This run uses the IHP SG13G2 PDK with a modified .lib file. The gates' delay, capacitance and power values were changed, so the results differ from those of the original IHP SG13G2. The other PDK files (.lef, .gds, wire RC) are unchanged.

## src/rtl/bcd_serial_sequencer.sv

```systemverilog
// Sequences packed BCD operands digit by digit through an external serial BCD adder
// and collects the digit sums, plus the final carry, into a packed BCD result.
module bcd_serial_sequencer #(
  parameter int N_DIGITS = 4
) (
  input  logic                      clk,
  input  logic                      rstn,
  input  logic                      in_valid,
  output logic                      in_ready,
  input  logic [4*N_DIGITS-1:0]     op_a,
  input  logic [4*N_DIGITS-1:0]     op_b,
  output logic                      res_valid,
  input  logic                      res_ready,
  output logic [4*(N_DIGITS+1)-1:0] result,
  output logic                      bcd_err,
  output logic [3:0]                add_a,
  output logic [3:0]                add_b,
  output logic                      add_start,
  output logic                      add_done,
  input  logic [3:0]                add_sum
);

  localparam int OP_W  = 4 * N_DIGITS;
  localparam int RES_W = 4 * (N_DIGITS + 1);
  localparam int CNT_W = $clog2(N_DIGITS + 2);

  typedef enum logic [1:0] {IDLE, RUN, FLUSH, OUT} state_t;

  state_t           state, state_next;
  logic [OP_W-1:0]  sh_a, sh_b;
  logic [CNT_W-1:0] cnt;
  logic [RES_W-1:0] res_q;
  logic             err_q;
  logic             accept;
  logic             last_digit;

  function automatic logic has_bad_digit(input logic [OP_W-1:0] v);
    logic bad;
    bad = 1'b0;
    for (int i = 0; i < N_DIGITS; i++) begin
      if (v[4*i +: 4] > 4'd9) bad = 1'b1;
    end
    return bad;
  endfunction

  assign accept     = in_valid && in_ready;
  // One extra RUN cycle beyond the operand digits lets the adder's carry land as the top digit
  assign last_digit = (cnt == CNT_W'(N_DIGITS));

  always_ff @(posedge clk or negedge rstn) begin
    if (!rstn) state <= IDLE;
    else       state <= state_next;
  end

  always_ff @(posedge clk or negedge rstn) begin
    if (!rstn) begin
      sh_a  <= '0;
      sh_b  <= '0;
      cnt   <= '0;
      res_q <= '0;
      err_q <= 1'b0;
    end else begin
      case (state)
        IDLE: begin
          if (accept) begin
            sh_a  <= op_a;
            sh_b  <= op_b;
            cnt   <= '0;
            res_q <= '0;
            err_q <= has_bad_digit(op_a) | has_bad_digit(op_b);
          end
        end
        RUN: begin
          res_q <= {add_sum, res_q[RES_W-1:4]};
          sh_a  <= sh_a >> 4;
          sh_b  <= sh_b >> 4;
          cnt   <= cnt + 1'b1;
        end
        default: ;
      endcase
    end
  end

  always_comb begin
    state_next = state;
    in_ready   = 1'b0;
    res_valid  = 1'b0;
    add_a      = 4'd0;
    add_b      = 4'd0;
    add_start  = 1'b0;
    add_done   = 1'b0;
    case (state)
      IDLE: begin
        in_ready = 1'b1;
        if (in_valid) state_next = RUN;
      end
      RUN: begin
        add_a     = sh_a[3:0];
        add_b     = sh_b[3:0];
        add_start = (cnt == '0);
        if (last_digit) state_next = FLUSH;
      end
      FLUSH: begin
        // Done pulse with zero operands clears the adder's carry for the next operation
        add_done   = 1'b1;
        state_next = OUT;
      end
      OUT: begin
        res_valid = 1'b1;
        if (res_ready) state_next = IDLE;
      end
      default: state_next = IDLE;
    endcase
  end

  assign result  = res_q;
  assign bcd_err = err_q;

endmodule

```

## config.mk

```make
export PLATFORM = ihp-sg13g2
export DESIGN_NAME = bcd_serial_sequencer
export DESIGN_NICKNAME = d
export VERILOG_FILES = /design/src/rtl/bcd_serial_sequencer.sv
export SDC_FILE = /design/constraint.sdc
export NUM_CORES = 1
export LEC_CHECK = 0
export ABC_AREA = 1
export BUFFER_PORTS_ARGS = -buffer_cell sg13g2_buf_2
export CAP_MARGIN = 5
export CELL_PAD_IN_SITES_DETAIL_PLACEMENT = 1
export CELL_PAD_IN_SITES_GLOBAL_PLACEMENT = 1
export CORE_ASPECT_RATIO = 1.25
export CORE_MARGIN = 22
export CORE_UTILIZATION = 34
export CTS_CLUSTER_DIAMETER = 80
export DETAILED_ROUTE_END_ITERATION = 8
export LIB_FILES = /design/modified/sg13g2_stdcell_typ_1p20V_25C.lib
export PLACE_DENSITY_LB_ADDON = 0.1
export SYNTH_ARGS = -nofsm -noshare
export SYNTH_HDL_FRONTEND = slang
export SYNTH_SLANG_ARGS = --single-unit
```

## constraint.sdc

```tcl
create_clock -name clk -period 1.3 [get_ports clk]
set_clock_uncertainty 0.05 [all_clocks]
set_input_delay 0.195 -clock clk [delete_from_list [all_inputs] [get_ports clk]]
set_output_delay 0.195 -clock clk [all_outputs]
set_load 0.05 [all_outputs]
```

## ihp-sg13g2_excerpts/config.mk

```make
# Some lines of ihp-sg13g2/config.mk
# The design's config.mk overrides what is set with ?=.
export DONT_USE_CELLS += \
sg13g2_lgcp_1 \
sg13g2_sighold \
sg13g2_slgcp_1 \
sg13g2_dfrbp_2
export MIN_ROUTING_LAYER    ?= Metal2
export MAX_ROUTING_LAYER    ?= Metal5
```

## ihp-sg13g2_excerpts/tech.lef

```lef
# Some lines of ihp-sg13g2/lef/sg13g2_tech.lef
LAYER Metal2
  TYPE ROUTING ;
  DIRECTION VERTICAL ;
  PITCH 0.48 ;
  WIDTH 0.20 ;
END Metal2
LAYER Metal3
  TYPE ROUTING ;
  DIRECTION HORIZONTAL ;
  PITCH 0.42 ;
  WIDTH 0.20 ;
END Metal3
LAYER Metal4
  TYPE ROUTING ;
  DIRECTION VERTICAL ;
  PITCH 0.48 ;
  WIDTH 0.20 ;
END Metal4
LAYER Metal5
  TYPE ROUTING ;
  DIRECTION HORIZONTAL ;
  PITCH 0.42 ;
  WIDTH 0.20 ;
END Metal5
# Some lines of ihp-sg13g2/lef/sg13g2_stdcell.lef
SITE CoreSite
  CLASS CORE ;
  SIZE 0.48 BY 3.78 ;
END CoreSite
```

## ihp-sg13g2_excerpts/setRC.tcl

```tcl
# Some lines of ihp-sg13g2/setRC.tcl
# Resistance in kohm and capacitance in pF, per um of wire. Final timing uses extracted values instead.
set_layer_rc -layer Metal2 -resistance 2.53519E-03 -capacitance 1.69121E-04
set_layer_rc -layer Metal3 -resistance 1.54329E-03 -capacitance 1.82832E-04
set_layer_rc -layer Metal4 -resistance 6.31424E-04 -capacitance 1.66454E-04
set_layer_rc -layer Metal5 -resistance 6.84051E-04 -capacitance 8.57431E-05
set_wire_rc -signal -resistance 2.07259E-03 -capacitance 1.73072E-04
set_wire_rc -clock -resistance 2.48603E-03 -capacitance 1.44812E-04
```

## ihp-sg13g2_excerpts/modified/cells.lib

```liberty
/* modified .lib: these are not the original PDK's values */
/* Excerpt of the modified library that the flow read. Cells: for some kinds of gate, the type with
   the most total area after synthesis of run 1. Some cells of the worst setup path after synthesis
   of run 1 are included. Delay tables are given for some arcs of that path, cut to the rows and
   columns near its slews and loads. The other tables are samples, cut to their first index points.
   Everything else is left out. */
/* /design/modified/sg13g2_stdcell_typ_1p20V_25C.lib (modified) */
library (sg13g2_stdcell_typ_1p20V_25C) {
  delay_model : table_lookup;
  capacitive_load_unit (1,pf);
  leakage_power_unit : "1pW";
  time_unit : "1ns";
  voltage_unit : "1V";
  nom_voltage : 1.2;
  power_lut_template (POWER_7x7ds1) {
    variable_1 : input_transition_time;
    variable_2 : total_output_net_capacitance;
  }
  lu_table_template (TIMING_DELAY_7x7ds1) {
    variable_1 : input_net_transition;
    variable_2 : total_output_net_capacitance;
  }
  power_lut_template (passive_POWER_7x1ds1) {
    variable_1 : input_transition_time;
  }
  cell (sg13g2_a21oi_1) {
    area : 9.072;
    cell_leakage_power : 96.1607;
    pin (Y) {
      direction : "output";
      function : "!((A1*A2)+B1)";
      timing () {
        related_pin : "A1";
        timing_sense : negative_unate;
        timing_type : combinational;
        cell_rise (TIMING_DELAY_7x7ds1) {
          index_1 ("0.0186, 0.0966");
          index_2 ("0.001, 0.0234, 0.039");
          values ( \
            "0.0431574, 0.164407, 0.247237", \
            "0.066836, 0.194269, 0.277489" \
          );
        }
      }
    }
    pin (A1) {
      direction : "input";
      capacitance : 0.0036167;
    }
    pin (A2) {
      direction : "input";
      capacitance : 0.00365939;
    }
    pin (B1) {
      direction : "input";
      capacitance : 0.00345395;
    }
  }
  cell (sg13g2_buf_4) {
    area : 14.5152;
    pin (X) {
      direction : "output";
      function : "A";
      timing () {
        related_pin : "A";
        timing_sense : positive_unate;
        timing_type : combinational;
        cell_fall (TIMING_DELAY_7x7ds1) {
          index_1 ("0.0186, 0.0966, 0.174");
          index_2 ("0.001, 0.0936, 0.156");
          values ( \
            "0.0643179, 0.130445, 0.166921", \
            "0.10284, 0.170007, 0.206644", \
            "0.128261, 0.197576, 0.23418" \
          );
        }
      }
    }
    pin (A) {
      direction : "input";
      capacitance : 0.00418343;
    }
  }
  cell (sg13g2_buf_8) {
    area : 23.5872;
    cell_leakage_power : 519.518;
    pin (X) {
      direction : "output";
      function : "A";
    }
    pin (A) {
      direction : "input";
      capacitance : 0.00967933;
    }
  }
  cell (sg13g2_dfrbpq_1) {
    area : 48.9888;
    cell_leakage_power : 265.468;
    pin (Q) {
      direction : "output";
      function : "IQ";
      timing () {
        related_pin : "CLK";
        timing_sense : non_unate;
        timing_type : rising_edge;
        cell_rise (TIMING_DELAY_7x7ds1) {
          index_1 ("0.0186, 0.0966");
          index_2 ("0.001, 0.0234, 0.039, 0.0648");
          values ( \
            "0.187574, 0.265867, 0.317846, 0.40409", \
            "0.23266, 0.311642, 0.363761, 0.449575" \
          );
        }
      }
    }
    pin (CLK) {
      direction : "input";
      capacitance : 0.00268659;
      internal_power () {
        rise_power (passive_POWER_7x1ds1) {
          index_1 ("0.0186, 0.0966, 0.174");
          values ( \
            "0.0113782, 0.0109803, 0.0110075" \
          );
        }
      }
    }
    pin (D) {
      direction : "input";
      capacitance : 0.00137703;
    }
    pin (RESET_B) {
      direction : "input";
      capacitance : 0.00493406;
    }
    ff (IQ,IQN) {
      clear : "RESET_B'";
      clocked_on : "CLK";
      next_state : "D";
    }
  }
  cell (sg13g2_inv_1) {
    area : 5.4432;
    cell_leakage_power : 39.692;
    pin (Y) {
      direction : "output";
      function : "!(A)";
      timing () {
        related_pin : "A";
        timing_sense : negative_unate;
        timing_type : combinational;
        cell_rise (TIMING_DELAY_7x7ds1) {
          index_1 ("0.0186, 0.0966, 0.174");
          index_2 ("0.001, 0.0234, 0.039");
          values ( \
            "0.0141896, 0.0585789, 0.0884145", \
            "0.027485, 0.0878915, 0.118916", \
            "0.0341269, 0.111111, 0.145754" \
          );
        }
      }
    }
    pin (A) {
      direction : "input";
      capacitance : 0.00324022;
    }
  }
  cell (sg13g2_nand2_1) {
    area : 7.2576;
    cell_leakage_power : 43.0602;
    pin (Y) {
      direction : "output";
      function : "!(A*B)";
      internal_power () {
        related_pin : "B";
        rise_power (POWER_7x7ds1) {
          index_1 ("0.0186, 0.0966, 0.174");
          index_2 ("0.001, 0.0234");
          values ( \
            "0.00293477, 0.00315674", \
            "0.00270525, 0.00295194", \
            "0.00288029, 0.00285916" \
          );
        }
      }
    }
    pin (A) {
      direction : "input";
      capacitance : 0.00412688;
    }
    pin (B) {
      direction : "input";
      capacitance : 0.00425871;
    }
  }
  cell (sg13g2_nand2_2) {
    area : 10.8864;
    pin (Y) {
      direction : "output";
      function : "!(A*B)";
      timing () {
        related_pin : "B";
        timing_sense : negative_unate;
        timing_type : combinational;
        cell_fall (TIMING_DELAY_7x7ds1) {
          index_1 ("0.0186, 0.0966, 0.174, 0.3294");
          index_2 ("0.001, 0.0468, 0.078");
          values ( \
            "0.026161, 0.103884, 0.155748", \
            "0.0447373, 0.132719, 0.185142", \
            "0.0551665, 0.157328, 0.212126", \
            "0.0682014, 0.197731, 0.259106" \
          );
        }
      }
    }
    pin (A) {
      direction : "input";
      capacitance : 0.00799602;
    }
    pin (B) {
      direction : "input";
      capacitance : 0.00816978;
    }
  }
  cell (sg13g2_nor2_1) {
    area : 7.2576;
    cell_leakage_power : 41.4618;
    pin (Y) {
      direction : "output";
      function : "!(A+B)";
    }
    pin (A) {
      direction : "input";
      capacitance : 0.00380085;
    }
    pin (B) {
      direction : "input";
      capacitance : 0.00364882;
    }
  }
  cell (sg13g2_nor4_1) {
    area : 10.8864;
    pin (Y) {
      direction : "output";
      function : "!(A+B+C+D)";
      timing () {
        related_pin : "D";
        timing_sense : negative_unate;
        timing_type : combinational;
        cell_rise (TIMING_DELAY_7x7ds1) {
          index_1 ("0.0186, 0.0966, 0.174");
          index_2 ("0.0234, 0.039, 0.0648");
          values ( \
            "0.303209, 0.466442, 0.736138", \
            "0.325882, 0.489878, 0.76042", \
            "0.350003, 0.51386, 0.784422" \
          );
        }
      }
    }
    pin (A) {
      direction : "input";
      capacitance : 0.00373344;
    }
    pin (B) {
      direction : "input";
      capacitance : 0.00375375;
    }
    pin (C) {
      direction : "input";
      capacitance : 0.00371541;
    }
    pin (D) {
      direction : "input";
      capacitance : 0.00354074;
    }
  }
  cell (sg13g2_o21ai_1) {
    area : 9.072;
    cell_leakage_power : 110.177;
    pin (Y) {
      direction : "output";
      function : "!((A1+A2)*B1)";
      timing () {
        related_pin : "A1";
        timing_sense : negative_unate;
        timing_type : combinational;
        cell_rise (TIMING_DELAY_7x7ds1) {
          index_1 ("0.0186, 0.0966");
          index_2 ("0.001, 0.0234, 0.039");
          values ( \
            "0.0721888, 0.241517, 0.357463", \
            "0.102976, 0.276515, 0.392766" \
          );
        }
      }
      internal_power () {
        related_pin : "B1";
        rise_power (POWER_7x7ds1) {
          index_1 ("0.0186, 0.0966");
          index_2 ("0.001, 0.0234");
          values ( \
            "0.00277909, 0.00362184", \
            "0.00252741, 0.00323452" \
          );
        }
      }
    }
    pin (A1) {
      direction : "input";
      capacitance : 0.00411329;
    }
    pin (A2) {
      direction : "input";
      capacitance : 0.00407553;
    }
    pin (B1) {
      direction : "input";
      capacitance : 0.00391575;
    }
  }
  cell (sg13g2_xnor2_1) {
    area : 14.5152;
    cell_leakage_power : 91.5405;
    pin (Y) {
      direction : "output";
      function : "!(A^B)";
      timing () {
        related_pin : "A";
        timing_sense : non_unate;
        timing_type : combinational;
        cell_rise (TIMING_DELAY_7x7ds1) {
          index_1 ("0.0186, 0.0966");
          index_2 ("0.001, 0.0234");
          values ( \
            "0.0402531, 0.137947", \
            "0.060634, 0.161751" \
          );
        }
      }
    }
    pin (A) {
      direction : "input";
      capacitance : 0.0059591;
    }
    pin (B) {
      direction : "input";
      capacitance : 0.00539361;
    }
  }
}
```

The following results are with the modified .lib, not the original.
* The excerpt's cells in the synthesized netlist of run 1
** Cells by type
- dfrbpq_1 :: count 58, area 2841.4 sq um
- nand2_1 :: count 78, area 566.1 sq um
- o21ai_1 :: count 57, area 517.1 sq um
- buf_8 :: count 11, area 259.5 sq um
- inv_1 :: count 46, area 250.4 sq um
- a21oi_1 :: count 23, area 208.7 sq um
- nor2_1 :: count 27, area 196.0 sq um
- buf_4 :: count 5, area 72.6 sq um
- xnor2_1 :: count 1, area 14.5 sq um
- nand2_2 :: count 1, area 10.9 sq um
- nor4_1 :: count 1, area 10.9 sq um
- types not in the excerpt (3) :: count 27, area 237.7 sq um
- all cells :: count 335, area 5185.6 sq um

* Worst setup path after synthesis of run 1, arc by arc
OpenSTA, ideal clock, no wires.
** Launch
- Path type :: register -> output
- Launch clock arrival :: 0.0000 ns
** Arc by arc
- dfrbpq_1 :: timing arc CLK -> Q, edges rise -> rise, input transition 0.0000 ns, load capacitance 0.0235 pF, cell delay 0.2554 ns
- nand2_2 :: timing arc B -> Y, edges rise -> fall, input transition 0.1244 ns, load capacitance 0.0337 pF, cell delay 0.1149 ns
- buf_4 :: timing arc A -> X, edges fall -> fall, input transition 0.0915 ns, load capacitance 0.0380 pF, cell delay 0.1272 ns
- nor4_1 :: timing arc D -> Y, edges fall -> rise, input transition 0.0465 ns, load capacitance 0.0500 pF, cell delay 0.5900 ns
** End of the path
- Arrival :: 1.0874 ns
- Data required time :: 1.0550 ns
- Setup slack :: -0.0324 ns

The following results are with the modified .lib, not the original.
==> key figures, run 1 <==
Power
  – Worst IR drop on VDD: 0.01542 V
  – Power density over the cells: 1538 mW/mm²
  – Leakage Power: 377.7 nW

Routing
  – Via count of the routed design: 2448
  – Total iterations of the first detailed-routing run: 4
  – Post-detailed-route wirelength per cell: 23.94 µm
  – DRC marker count from the first detailed-route iteration: 84
  – Vias per Instance: 5.079
  – DRC viols: 0
  – Count of antenna-violating nets left after detailed routing: 0
  – Total wire length: 11.54 mm

Placement
  – GP Congestion: 0.5303
  – Port Buffer Count: 72
  – Post-detailed-placement half-perimeter wirelength: 9.238 mm
  – Instance area after placement: 0.005910 mm²

Global routing
  – Metal2 GRT Util: 0.1543
  – Global routing usage on Metal4: 0
  – Global-route wire length before repair: 18.05 mm
  – Metal3 Usage GRT: 0.08856
  – Grt total ovfl: 0
  – Combined global-route utilization of all metal layers: 0.05886
  – Maximum number of pins on one net before global-route repair: 17
  – Via count of the first global-routing pass: 2739
  – Initial antenna violation count: 0
  – Routing layer with the top usage in global route: Metal2

Clock tree
  – CTS sink cnt: 58
  – Clock transition at the registers of the reported paths: 0.03 ns
  – H-tree depth reported by CTS: 4
  – Clock latency at the later pin of the worst-skew pair: 0.36 ns
  – CTS tree: done
  – Root buffer selected by CTS: buf_4
  – Max Buffers Root-to-Sink: 2
  – Clock buffer count from CTS: 17

Timing
  – Final min period: 1.290 ns
  – Final-report setup violation count: 0
  – Hold Fails Final Rpt: 0
  – Fin crit share: 0.9923
  – Setup repair after global routing missed its margin: true
  – Worst-Margin Slew: 0.2230 ns
  – Final total negative setup slack: 0 ns
  – Pins over their fanout limit: 1
  – Fin. max-slew vios: 0
  – Worst relative slew slack: 0.9111
  – Highest achievable clock rate: 775.2 MHz

Die
  – I/O pin cnt: 73
  – Overall die area: 0.02812 mm²
  – Initial Util: 0.3467
  – Vert. Die Dim: 182.1 µm
  – Number of placement rows: 36
  – Die X: 154.5 µm
  – Core area: 0.01496 mm²
  – Well-tap cell count: 0

Synthesis
  – Synthesized instance count: 335
  – Synthesis warning total: 1
  – Complex-gate fraction of the synthesized area: 0.1400
  – Post-Syn Area: 0.005186 mm²
  – Post-synthesis xor/xnor area fraction: 0.002799
  – Main combinational cell family by area after synthesis: simple AND/OR/NAND/NOR gates
  – Sequential share of the synthesized area: 0.5479
  – Simple-gate share of the synthesized area: 0.1914
  – Flop and latch count out of synthesis: 58
  – Syn nets: 375
  – Distinct cell type count of the synthesized netlist: 14
  – Synthesized area per cell: 15.48 µm²
  – Share of cell area taken by muxes after synthesis: 0

Finish
  – Share of post-route cells with drive strength above 1: 0.2593
  – Net count reported at finish: 518
  – Number of inserted diodes: 0
  – Most used cells in the layout excluding fill and tap cells: nand2_1, buf_2, o21ai_1
  – Most common library cell in the layout ignoring fill and taps: nand2_1
  – Area Overhead vs Synth: 32.68%
  – Post-layout instance area: 0.006880 mm²

Setup path
  – Critical Path Start Type: register
  – Critical Path AT: 1.05 ns
  – Worst path required time: 1.05 ns
  – Maximum fanout count along the critical path: 3
  – Crit path kind: register to output pin
  – Worst Setup End Kind: output pin

Outcome
  – Failing checks: max-fanout violations
  – Outcome: complete, but fails checks

Run
  – Maxcap violations: 0

Hold path
  – Classification of the worst-slack hold path: input pin to register
Yosys cell counts:
library cell | number | area [µm²]
nand2_1 | 78 | 566.1
dfrbpq_1 | 58 | 2841
o21ai_1 | 57 | 517.1
inv_1 | 46 | 250.4
nor2_1 | 27 | 196.0
a21oi_1 | 23 | 208.7
nand2b_1 | 19 | 172.4
buf_8 | 11 | 259.5
buf_4 | 5 | 72.58
inv_2 | 4 | 29.03
nand3_1 | 4 | 36.29
nand2_2 | 1 | 10.89
nor4_1 | 1 | 10.89
xnor2_1 | 1 | 14.52
repair_timing:
action                     CTS  global route
pin swaps                    2             1
hold buffers                13             0
setup buffers                6             6
gates resized for setup     18            20
hold endpoints to repair    13             0
setup endpoints to repair   10            20
gates cloned                 0             0
report_power, final:
part / internal (mW) / total (mW) / switching [mW]
logic: 2.12 / 4.40 / 2.28
clock network: 1.66 / 2.20 / 0.546
registers: 3.66 / 3.97 / 0.315
total: 7.44 / 10.6 / 3.14
metal layers:
layer | vias to the layer above | wire (µm)
Metal4 | 3 | 112
Metal2 | 1045 | 6640
Metal3 | 14 | 4774
Metal5 | - | 13
Metal1 | 1386 | -
cell type report:
cell class | count | area (µm²)
repair buffers | 140 | 1551
fillers | 1086 | 8078
flip-flops and latches | 58 | 2845
inverters | 50 | 290.3
clock buffers | 23 | 446.3
multi-input cells | 211 | 1747
logic make-up after synthesis:
group	after synthesis
flip-flops	58
AO/OA/AOI/OAI	80
buffers and inverters	66
XOR/XNOR	1
AND/OR/NAND/NOR	130
worst max-delay path: stages (launching register included):
cell      delay (ns)
dfrbpq_2        0.23
inv_2           0.03
nand2_2         0.07
buf_8           0.10
nor4_2          0.12
buf_8           0.14
final timing paths:
| path | start | cells after the start | slack, ns | end |
|---|---|---|---|---|
| min reg2reg | bcd_err | 2 | 0.28 | bcd_err |
| min | in_valid | 4 | 0.03 | bcd_err |
| max | state[1] | 5 | 0.01 | add_start |
| max in group asynchronous | rstn | 3 | 0.75 | result[7] |
| max reg2reg | state[1] | 7 | 0.11 | sh_b[5] |
| min in group asynchronous | rstn | 2 | 0.14 | sh_a[8] |
sequential cells by signal, summed over array words and instances (netlist names):
signal,count
sh_a,16
cnt,3
sh_b,16
result,20
state,2
bcd_err,1
per-stage QoR:
stage | worst slack [ns] | util | hold slack [ns] | cells | power (mW)
global route | -0.06921 | 0.4600 | 0.02790 | 482 | 11.12
floorplan | 0.1840 | - | 0.2500 | 335 | 6.897
detailed placement | 0.09549 | 0.3951 | 0.2715 | 435 | 7.738
CTS | -0.03947 | 0.4487 | 0.02053 | 476 | 10.31
global placement | 0.1553 | 0.3951 | 0.2626 | 435 | 7.678
finish | 0.009982 | 0.4600 | 0.03283 | 482 | 10.58
Power figures use the tool's default switching activity.
==> run 2: changes to the inputs <==
--- a/config.mk
+++ b/config.mk
@@ -12,7 +12,7 @@
 export CELL_PAD_IN_SITES_GLOBAL_PLACEMENT = 1
 export CORE_ASPECT_RATIO = 1.25
 export CORE_MARGIN = 22
-export CORE_UTILIZATION = 34
+export CORE_UTILIZATION = 42
 export CTS_CLUSTER_DIAMETER = 80
 export DETAILED_ROUTE_END_ITERATION = 8
 export LIB_FILES = /design/modified/sg13g2_stdcell_typ_1p20V_25C.lib
The following results are with the modified .lib, not the original.
==> run 2 against run 1 <==
  * The run still ends with max-fanout violations unresolved
  * Fmax is 5.0% higher
  * Global-route usage increased by 1.1 points
  * Power shrank 0.23%
  * Final cell count is 0.83% lower
  * Hold slack lost 0.0011 ns
  * Critical path depth grew 2
  * Critical endpoint is now add_a[1]
  * Largest cell class unchanged
==> key figures, run 2 (synthesized netlist as in run 1, its figures left out) <==
Timing
  – Highest achievable clock rate: 813.7 MHz
  – Setup repair after global routing missed its margin: true
  – Fin. max-slew vios: 0
  – Hold Fails Final Rpt: 0
  – Pins over their fanout limit: 1
  – Worst hold margin: 0.03170 ns
  – Worst-Margin Slew: 0.2433 ns
  – Setup slack after layout: 0.07105 ns
  – Final-report setup violation count: 0
  – Fin crit share: 0.9453
  – Final min period: 1.229 ns
  – Worst relative slew slack: 0.9030

Die
  – Overall die area: 0.02412 mm²
  – Vert. Die Dim: 168.2 µm
  – Core area: 0.01196 mm²
  – Initial Util: 0.4336
  – Number of placement rows: 32
  – Die X: 143.4 µm
  – I/O pin cnt: 73
  – Well-tap cell count: 0

Finish
  – Area Overhead vs Synth: 31.95%
  – Filler cells: 826
  – Number of inserted diodes: 0
  – Most common library cell in the layout ignoring fill and taps: buf_2
  – Net count reported at finish: 514
  – Flip-flop count of the largest register after layout: 20
  – Share of post-route cells with drive strength above 1: 0.2782
  – Core occupancy in the finished layout: 0.5721
  – Most used cells in the layout excluding fill and tap cells: buf_2, nand2_1, o21ai_1
  – Sequential standard cell area: 0.002845 mm²
  – Total area of multi-input combinational cells: 0.001776 mm²

Clock tree
  – Clock latency at the later pin of the worst-skew pair: 0.36 ns
  – Clock transition at the registers of the reported paths: 0.03 ns
  – CTS sink cnt: 58
  – Clock buffer count from CTS: 17
  – Root buffer selected by CTS: buf_4
  – Max Buffers Root-to-Sink: 2
  – H-tree depth reported by CTS: 4
  – CTS tree: done

Setup path
  – Crit path kind: register to output pin
  – Sequence of cells on the critical path: inv_2 -> nand2_2 -> inv_4 -> buf_16 -> nand2_2 -> inv_2 -> buf_8
  – Total buffers and inverters traversed by the critical path: 5
  – Critical Path AT: 0.98 ns
  – Crit Reg-Reg Endpoint: sh_a[9]
  – Launching point of the worst reg2reg path: state[0]
  – Worst path required time: 1.05 ns
  – Critical path depth: 7
  – Capturing element of the worst setup path: add_a[1]
  – Maximum fanout count along the critical path: 8
  – Highest-delay cell along the critical path: dfrbpq_2
  – Critical Path Start Type: register
  – Worst R2R Setup Slack: 0.09 ns
  – Cell class contributing the biggest share of worst-path delay: buffers and inverters
  – Crit path largest cell delay: 0.24 ns
  – Worst Setup End Kind: output pin
  – Reg2Reg Depth: 7
  – Critical Path Source: state[1]

Placement
  – Port Buffer Count: 72
  – Post-detailed-placement half-perimeter wirelength: 8.958 mm
  – Worst slack at placement: 0.1396 ns
  – GP Congestion: 0.5364

Power
  – Power density over the cells: 1543 mW/mm²
  – Worst IR drop on VDD: 0.01604 V
  – Leakage Power: 237.9 nW
  – Total power consumption of the routed design: 10.55 mW

Routing
  – Vias per Instance: 5.251
  – Total iterations of the first detailed-routing run: 4
  – DRC marker count from the first detailed-route iteration: 91
  – Post-route Metal2 wirelength: 7.116 mm
  – DRC viols: 0
  – Post-detailed-route wirelength per cell: 24.35 µm
  – Metal3 layer wire length in the routed design: 4.480 mm
  – Max Used Layer: Metal5
  – Count of antenna-violating nets left after detailed routing: 0
  – Via count of the routed design: 2510
  – Metal4 layer wire length in the routed design: 36 µm
  – Total wire length: 11.64 mm

Outcome
  – Failing checks: max-fanout violations
  – Outcome: complete, but fails checks

Global routing
  – Combined global-route utilization of all metal layers: 0.06952
  – Grt total ovfl: 0
  – Global-route wire length before repair: 18.26 mm
  – Maximum number of pins on one net before global-route repair: 17
  – Initial antenna violation count: 0
  – Via count of the first global-routing pass: 2776

Run
  – Maxcap violations: 0

Hold path
  – Classification of the worst-slack hold path: input pin to register
  – Worst Hold Depth: 4
==> run 2: power breakdown <==
group          total, mW  switching (mW)  internal, mW
clock               2.19           0.536          1.66
sequential          4.00           0.340          3.66
combinational       4.36            2.34          2.02
total               10.6            3.22          7.34
==> run 2: what timing repair did <==
action	4_1_cts	5_1_grt
cloned	0	0
pin swaps	1	0
setup buffers	4	5
endpoints found under the setup margin	9	10
hold buffers	13	0
resized for setup	17	31
endpoints found under the hold margin	13	0
==> run 2: final cells by class <==
cell class	count	share of cell area
multi-input cells	211	0.2596
clock buffers	23	0.06523
inverters	50	0.04349
repair buffers	136	0.2159
flip-flops and latches	58	0.4158
==> run 2: per-stage QoR <==
stage	area, µm²	TNS [ns]	instances
2_1_floorplan	5196	0	335
3_3_place_gp	5842	0	433
3_5_place_dp	5842	0	433
4_1_cts	6628	0	473
5_1_grt	6842	-0.06271	478
6_report	6842	0	478
==> run 2: worst reg2reg max path, delay by kind of cell (launching register included) <==
family / cells / stage delay (ns)
buffers and inverters: 4 / 0.50
DFF: 1 / 0.26
AOI/OAI and AO/OA: 2 / 0.15
and+or+nand+nor: 1 / 0.09
==> run 2: worst min path at each step <==
stage                    start    endpoint  slack, ns
CTS                   in_valid     bcd_err       0.03
floorplan           add_sum[0]  result[16]       0.25
detailed placement   result[2]   result[2]       0.27
global placement       bcd_err     bcd_err       0.27
global route              rstn     sh_a[2]       0.02
finish                in_valid     bcd_err       0.03
==> run 2: metal layers <==
| layer | track usage | vias up |
|---|---|---|
| Metal1 | - | 1380 |
| Metal4 | 0 | 2 |
| Metal3 | 0.09838 | 12 |
| Metal2 | 0.1896 | 1116 |
| Metal5 | 0 | - |
==> run 3: changes to the inputs <==
--- a/config.mk
+++ b/config.mk
@@ -16,6 +16,7 @@
 export CTS_CLUSTER_DIAMETER = 80
 export DETAILED_ROUTE_END_ITERATION = 8
 export LIB_FILES = /design/modified/sg13g2_stdcell_typ_1p20V_25C.lib
+export MAX_ROUTING_LAYER = Metal4
 export PLACE_DENSITY_LB_ADDON = 0.1
 export SYNTH_ARGS = -nofsm -noshare
 export SYNTH_HDL_FRONTEND = slang
The following results are with the modified .lib, not the original.
==> run 3 against run 2 <==
  * The run still ends with max-fanout violations unresolved
  * Global-route usage rose by 2.7 points
  * Core utilization did not move
  * Worst setup slack barely moved
  * Flip-flop and latch count did not move
  * Via count fell by 0.64%
  * Critical endpoint unchanged
  * Highest routed layer is now Metal4
==> key figures, run 3 (synthesized netlist as in run 1, its figures left out) <==
Routing
  – DRC viols: 0
  – Total wire length: 11.60 mm
  – Vias per Instance: 5.218
  – Count of antenna-violating nets left after detailed routing: 0
  – Total iterations of the first detailed-routing run: 4
  – DRC marker count from the first detailed-route iteration: 105
  – Via count of the routed design: 2494
  – Post-detailed-route wirelength per cell: 24.27 µm

Setup path
  – Worst path required time: 1.05 ns
  – Reg2Reg Depth: 7
  – Capturing element of the worst setup path: add_a[1]
  – Critical Path Source: state[0]
  – Highest-delay cell along the critical path: dfrbpq_2
  – Crit path largest cell delay: 0.26 ns
  – Sequence of cells on the critical path: nand2_2 -> inv_4 -> buf_16 -> nand2_2 -> inv_2 -> buf_8
  – Critical path depth: 6
  – Critical Path AT: 0.98 ns
  – Crit path kind: register to output pin
  – Cell class contributing the biggest share of worst-path delay: flip-flops
  – Maximum fanout count along the critical path: 8
  – Crit Reg-Reg Endpoint: sh_a[9]
  – Critical Path Start Type: register
  – Launching point of the worst reg2reg path: state[0]
  – CP most frequent cell: nand2_2
  – Worst Setup End Kind: output pin
  – Worst R2R Setup Slack: 0.09 ns
  – Total buffers and inverters traversed by the critical path: 4

Timing
  – Hold Fails Final Rpt: 0
  – Fin crit share: 0.9451
  – Pins over their fanout limit: 1
  – Worst relative slew slack: 0.9028
  – Final-report setup violation count: 0
  – Worst-Margin Slew: 0.2436 ns
  – Highest achievable clock rate: 813.9 MHz
  – Setup repair after global routing missed its margin: true
  – Final min period: 1.229 ns
  – Fin. max-slew vios: 0

Finish
  – Most common library cell in the layout ignoring fill and taps: buf_2
  – Sequential standard cell area: 0.002845 mm²
  – Number of inserted diodes: 0
  – Post-layout instance area: 0.006842 mm²
  – Share of post-route cells with drive strength above 1: 0.2782
  – Core occupancy in the finished layout: 0.5721
  – Total area of multi-input combinational cells: 0.001776 mm²
  – Most used cells in the layout excluding fill and tap cells: buf_2, nand2_1, o21ai_1
  – Filler cells: 826
  – Flip-flop count of the largest register after layout: 20
  – Net count reported at finish: 514
  – Area Overhead vs Synth: 31.95%

Clock tree
  – Clock transition at the registers of the reported paths: 0.03 ns
  – Clock buffer count from CTS: 17
  – CTS tree: done
  – Root buffer selected by CTS: buf_4
  – Clock latency at the later pin of the worst-skew pair: 0.36 ns
  – CTS sink cnt: 58
  – H-tree depth reported by CTS: 4
  – Max Buffers Root-to-Sink: 2

Global routing
  – Combined global-route utilization of all metal layers: 0.09620
  – Metal2 GRT Util: 0.1915
  – Via count of the first global-routing pass: 2785
  – Grt total ovfl: 0
  – Maximum number of pins on one net before global-route repair: 17
  – Initial antenna violation count: 0
  – Global-route wire length before repair: 18.36 mm
  – Routing layer with the top usage in global route: Metal2
  – Metal3 Usage GRT: 0.09688
  – Global routing usage on Metal4: 0

Hold path
  – Classification of the worst-slack hold path: input pin to register

Placement
  – GP Congestion: 0.6662
  – Instance area after placement: 0.005842 mm²
  – Port Buffer Count: 72
  – Post-detailed-placement half-perimeter wirelength: 8.958 mm

Power
  – Power density over the cells: 1542 mW/mm²
  – Worst IR drop on VDD: 0.01602 V
  – Leakage Power: 237.9 nW

Die
  – Well-tap cell count: 0
  – Core area: 0.01196 mm²
  – Die X: 143.4 µm
  – Number of placement rows: 32
  – Initial Util: 0.4336
  – Overall die area: 0.02412 mm²
  – Vert. Die Dim: 168.2 µm
  – I/O pin cnt: 73

Outcome
  – Outcome: complete, but fails checks
  – Failing checks: max-fanout violations

Run
  – Maxcap violations: 0
==> run 3: cell counts in the layout (fill, tap and decap cells not counted) <==
No cell type changed its count.
==> run 3: power breakdown <==
part           total, mW  internal, mW  switching, mW
logic               4.36          2.02           2.34
registers           4.00          3.66          0.339
clock network       2.19          1.66          0.535
==> run 3: final cells by class <==
| class | count | area share |
|---|---|---|
| Clock buffer | 23 | 0.06523 |
| Inverter | 50 | 0.04349 |
| Multi-Input combinational cell | 211 | 0.2596 |
| Sequential cell | 58 | 0.4158 |
| Timing Repair Buffer | 136 | 0.2159 |
==> run 3: metal layers <==
metal | vias up | wire length, µm
Metal1 | 1378 | -
Metal2 | 1108 | 7093
Metal3 | 8 | 4458
Metal4 | 0 | 52
Metal5 | - | 0
==> run 3: repair_timing <==
action                     4_1_cts  5_1_grt
hold buffers                    13        0
pin swaps                        1        0
setup endpoints to repair        9       10
setup buffers                    4        5
gates resized for setup         17       31
hold endpoints to repair        13        0
==> run 3: worst reg2reg max path, stage by stage, from the launching register on <==
cell	delay, ns
dfrbpq_2	0.26
buf_1	0.10
inv_1	0.04
a21oi_1	0.10
buf_2	0.16
buf_1	0.20
nand3_1	0.09
o21ai_1	0.05
==> run 3: worst min-delay path by stage <==
stage | from | end | slack (ns) | cells past startpoint
after global routing | op_b[5] | sh_b[5] | 0.02 | 5
after floorplan | add_sum[0] | result[16] | 0.25 | 2
final | in_valid | bcd_err | 0.03 | 4
after global placement | bcd_err | bcd_err | 0.27 | 2
after CTS | in_valid | bcd_err | 0.03 | 4
after detailed placement | result[2] | result[2] | 0.27 | 2
==> run 3: through the flow <==
| stage | std cells | hold slack, ns | worst slack, ns | TNS [ns] | power [mW] |
|---|---|---|---|---|---|
| after floorplan | 335 | 0.2500 | 0.1840 | 0 | 6.897 |
| after global placement | 433 | 0.2689 | 0.1771 | 0 | 7.506 |
| after detailed placement | 433 | 0.2749 | 0.1396 | 0 | 7.589 |
| after CTS | 473 | 0.02762 | 0.001004 | 0 | 10.13 |
| after global routing | 478 | 0.02088 | -0.01402 | -0.06641 | 11.06 |
| final | 478 | 0.03002 | 0.07139 | 0 | 10.55 |
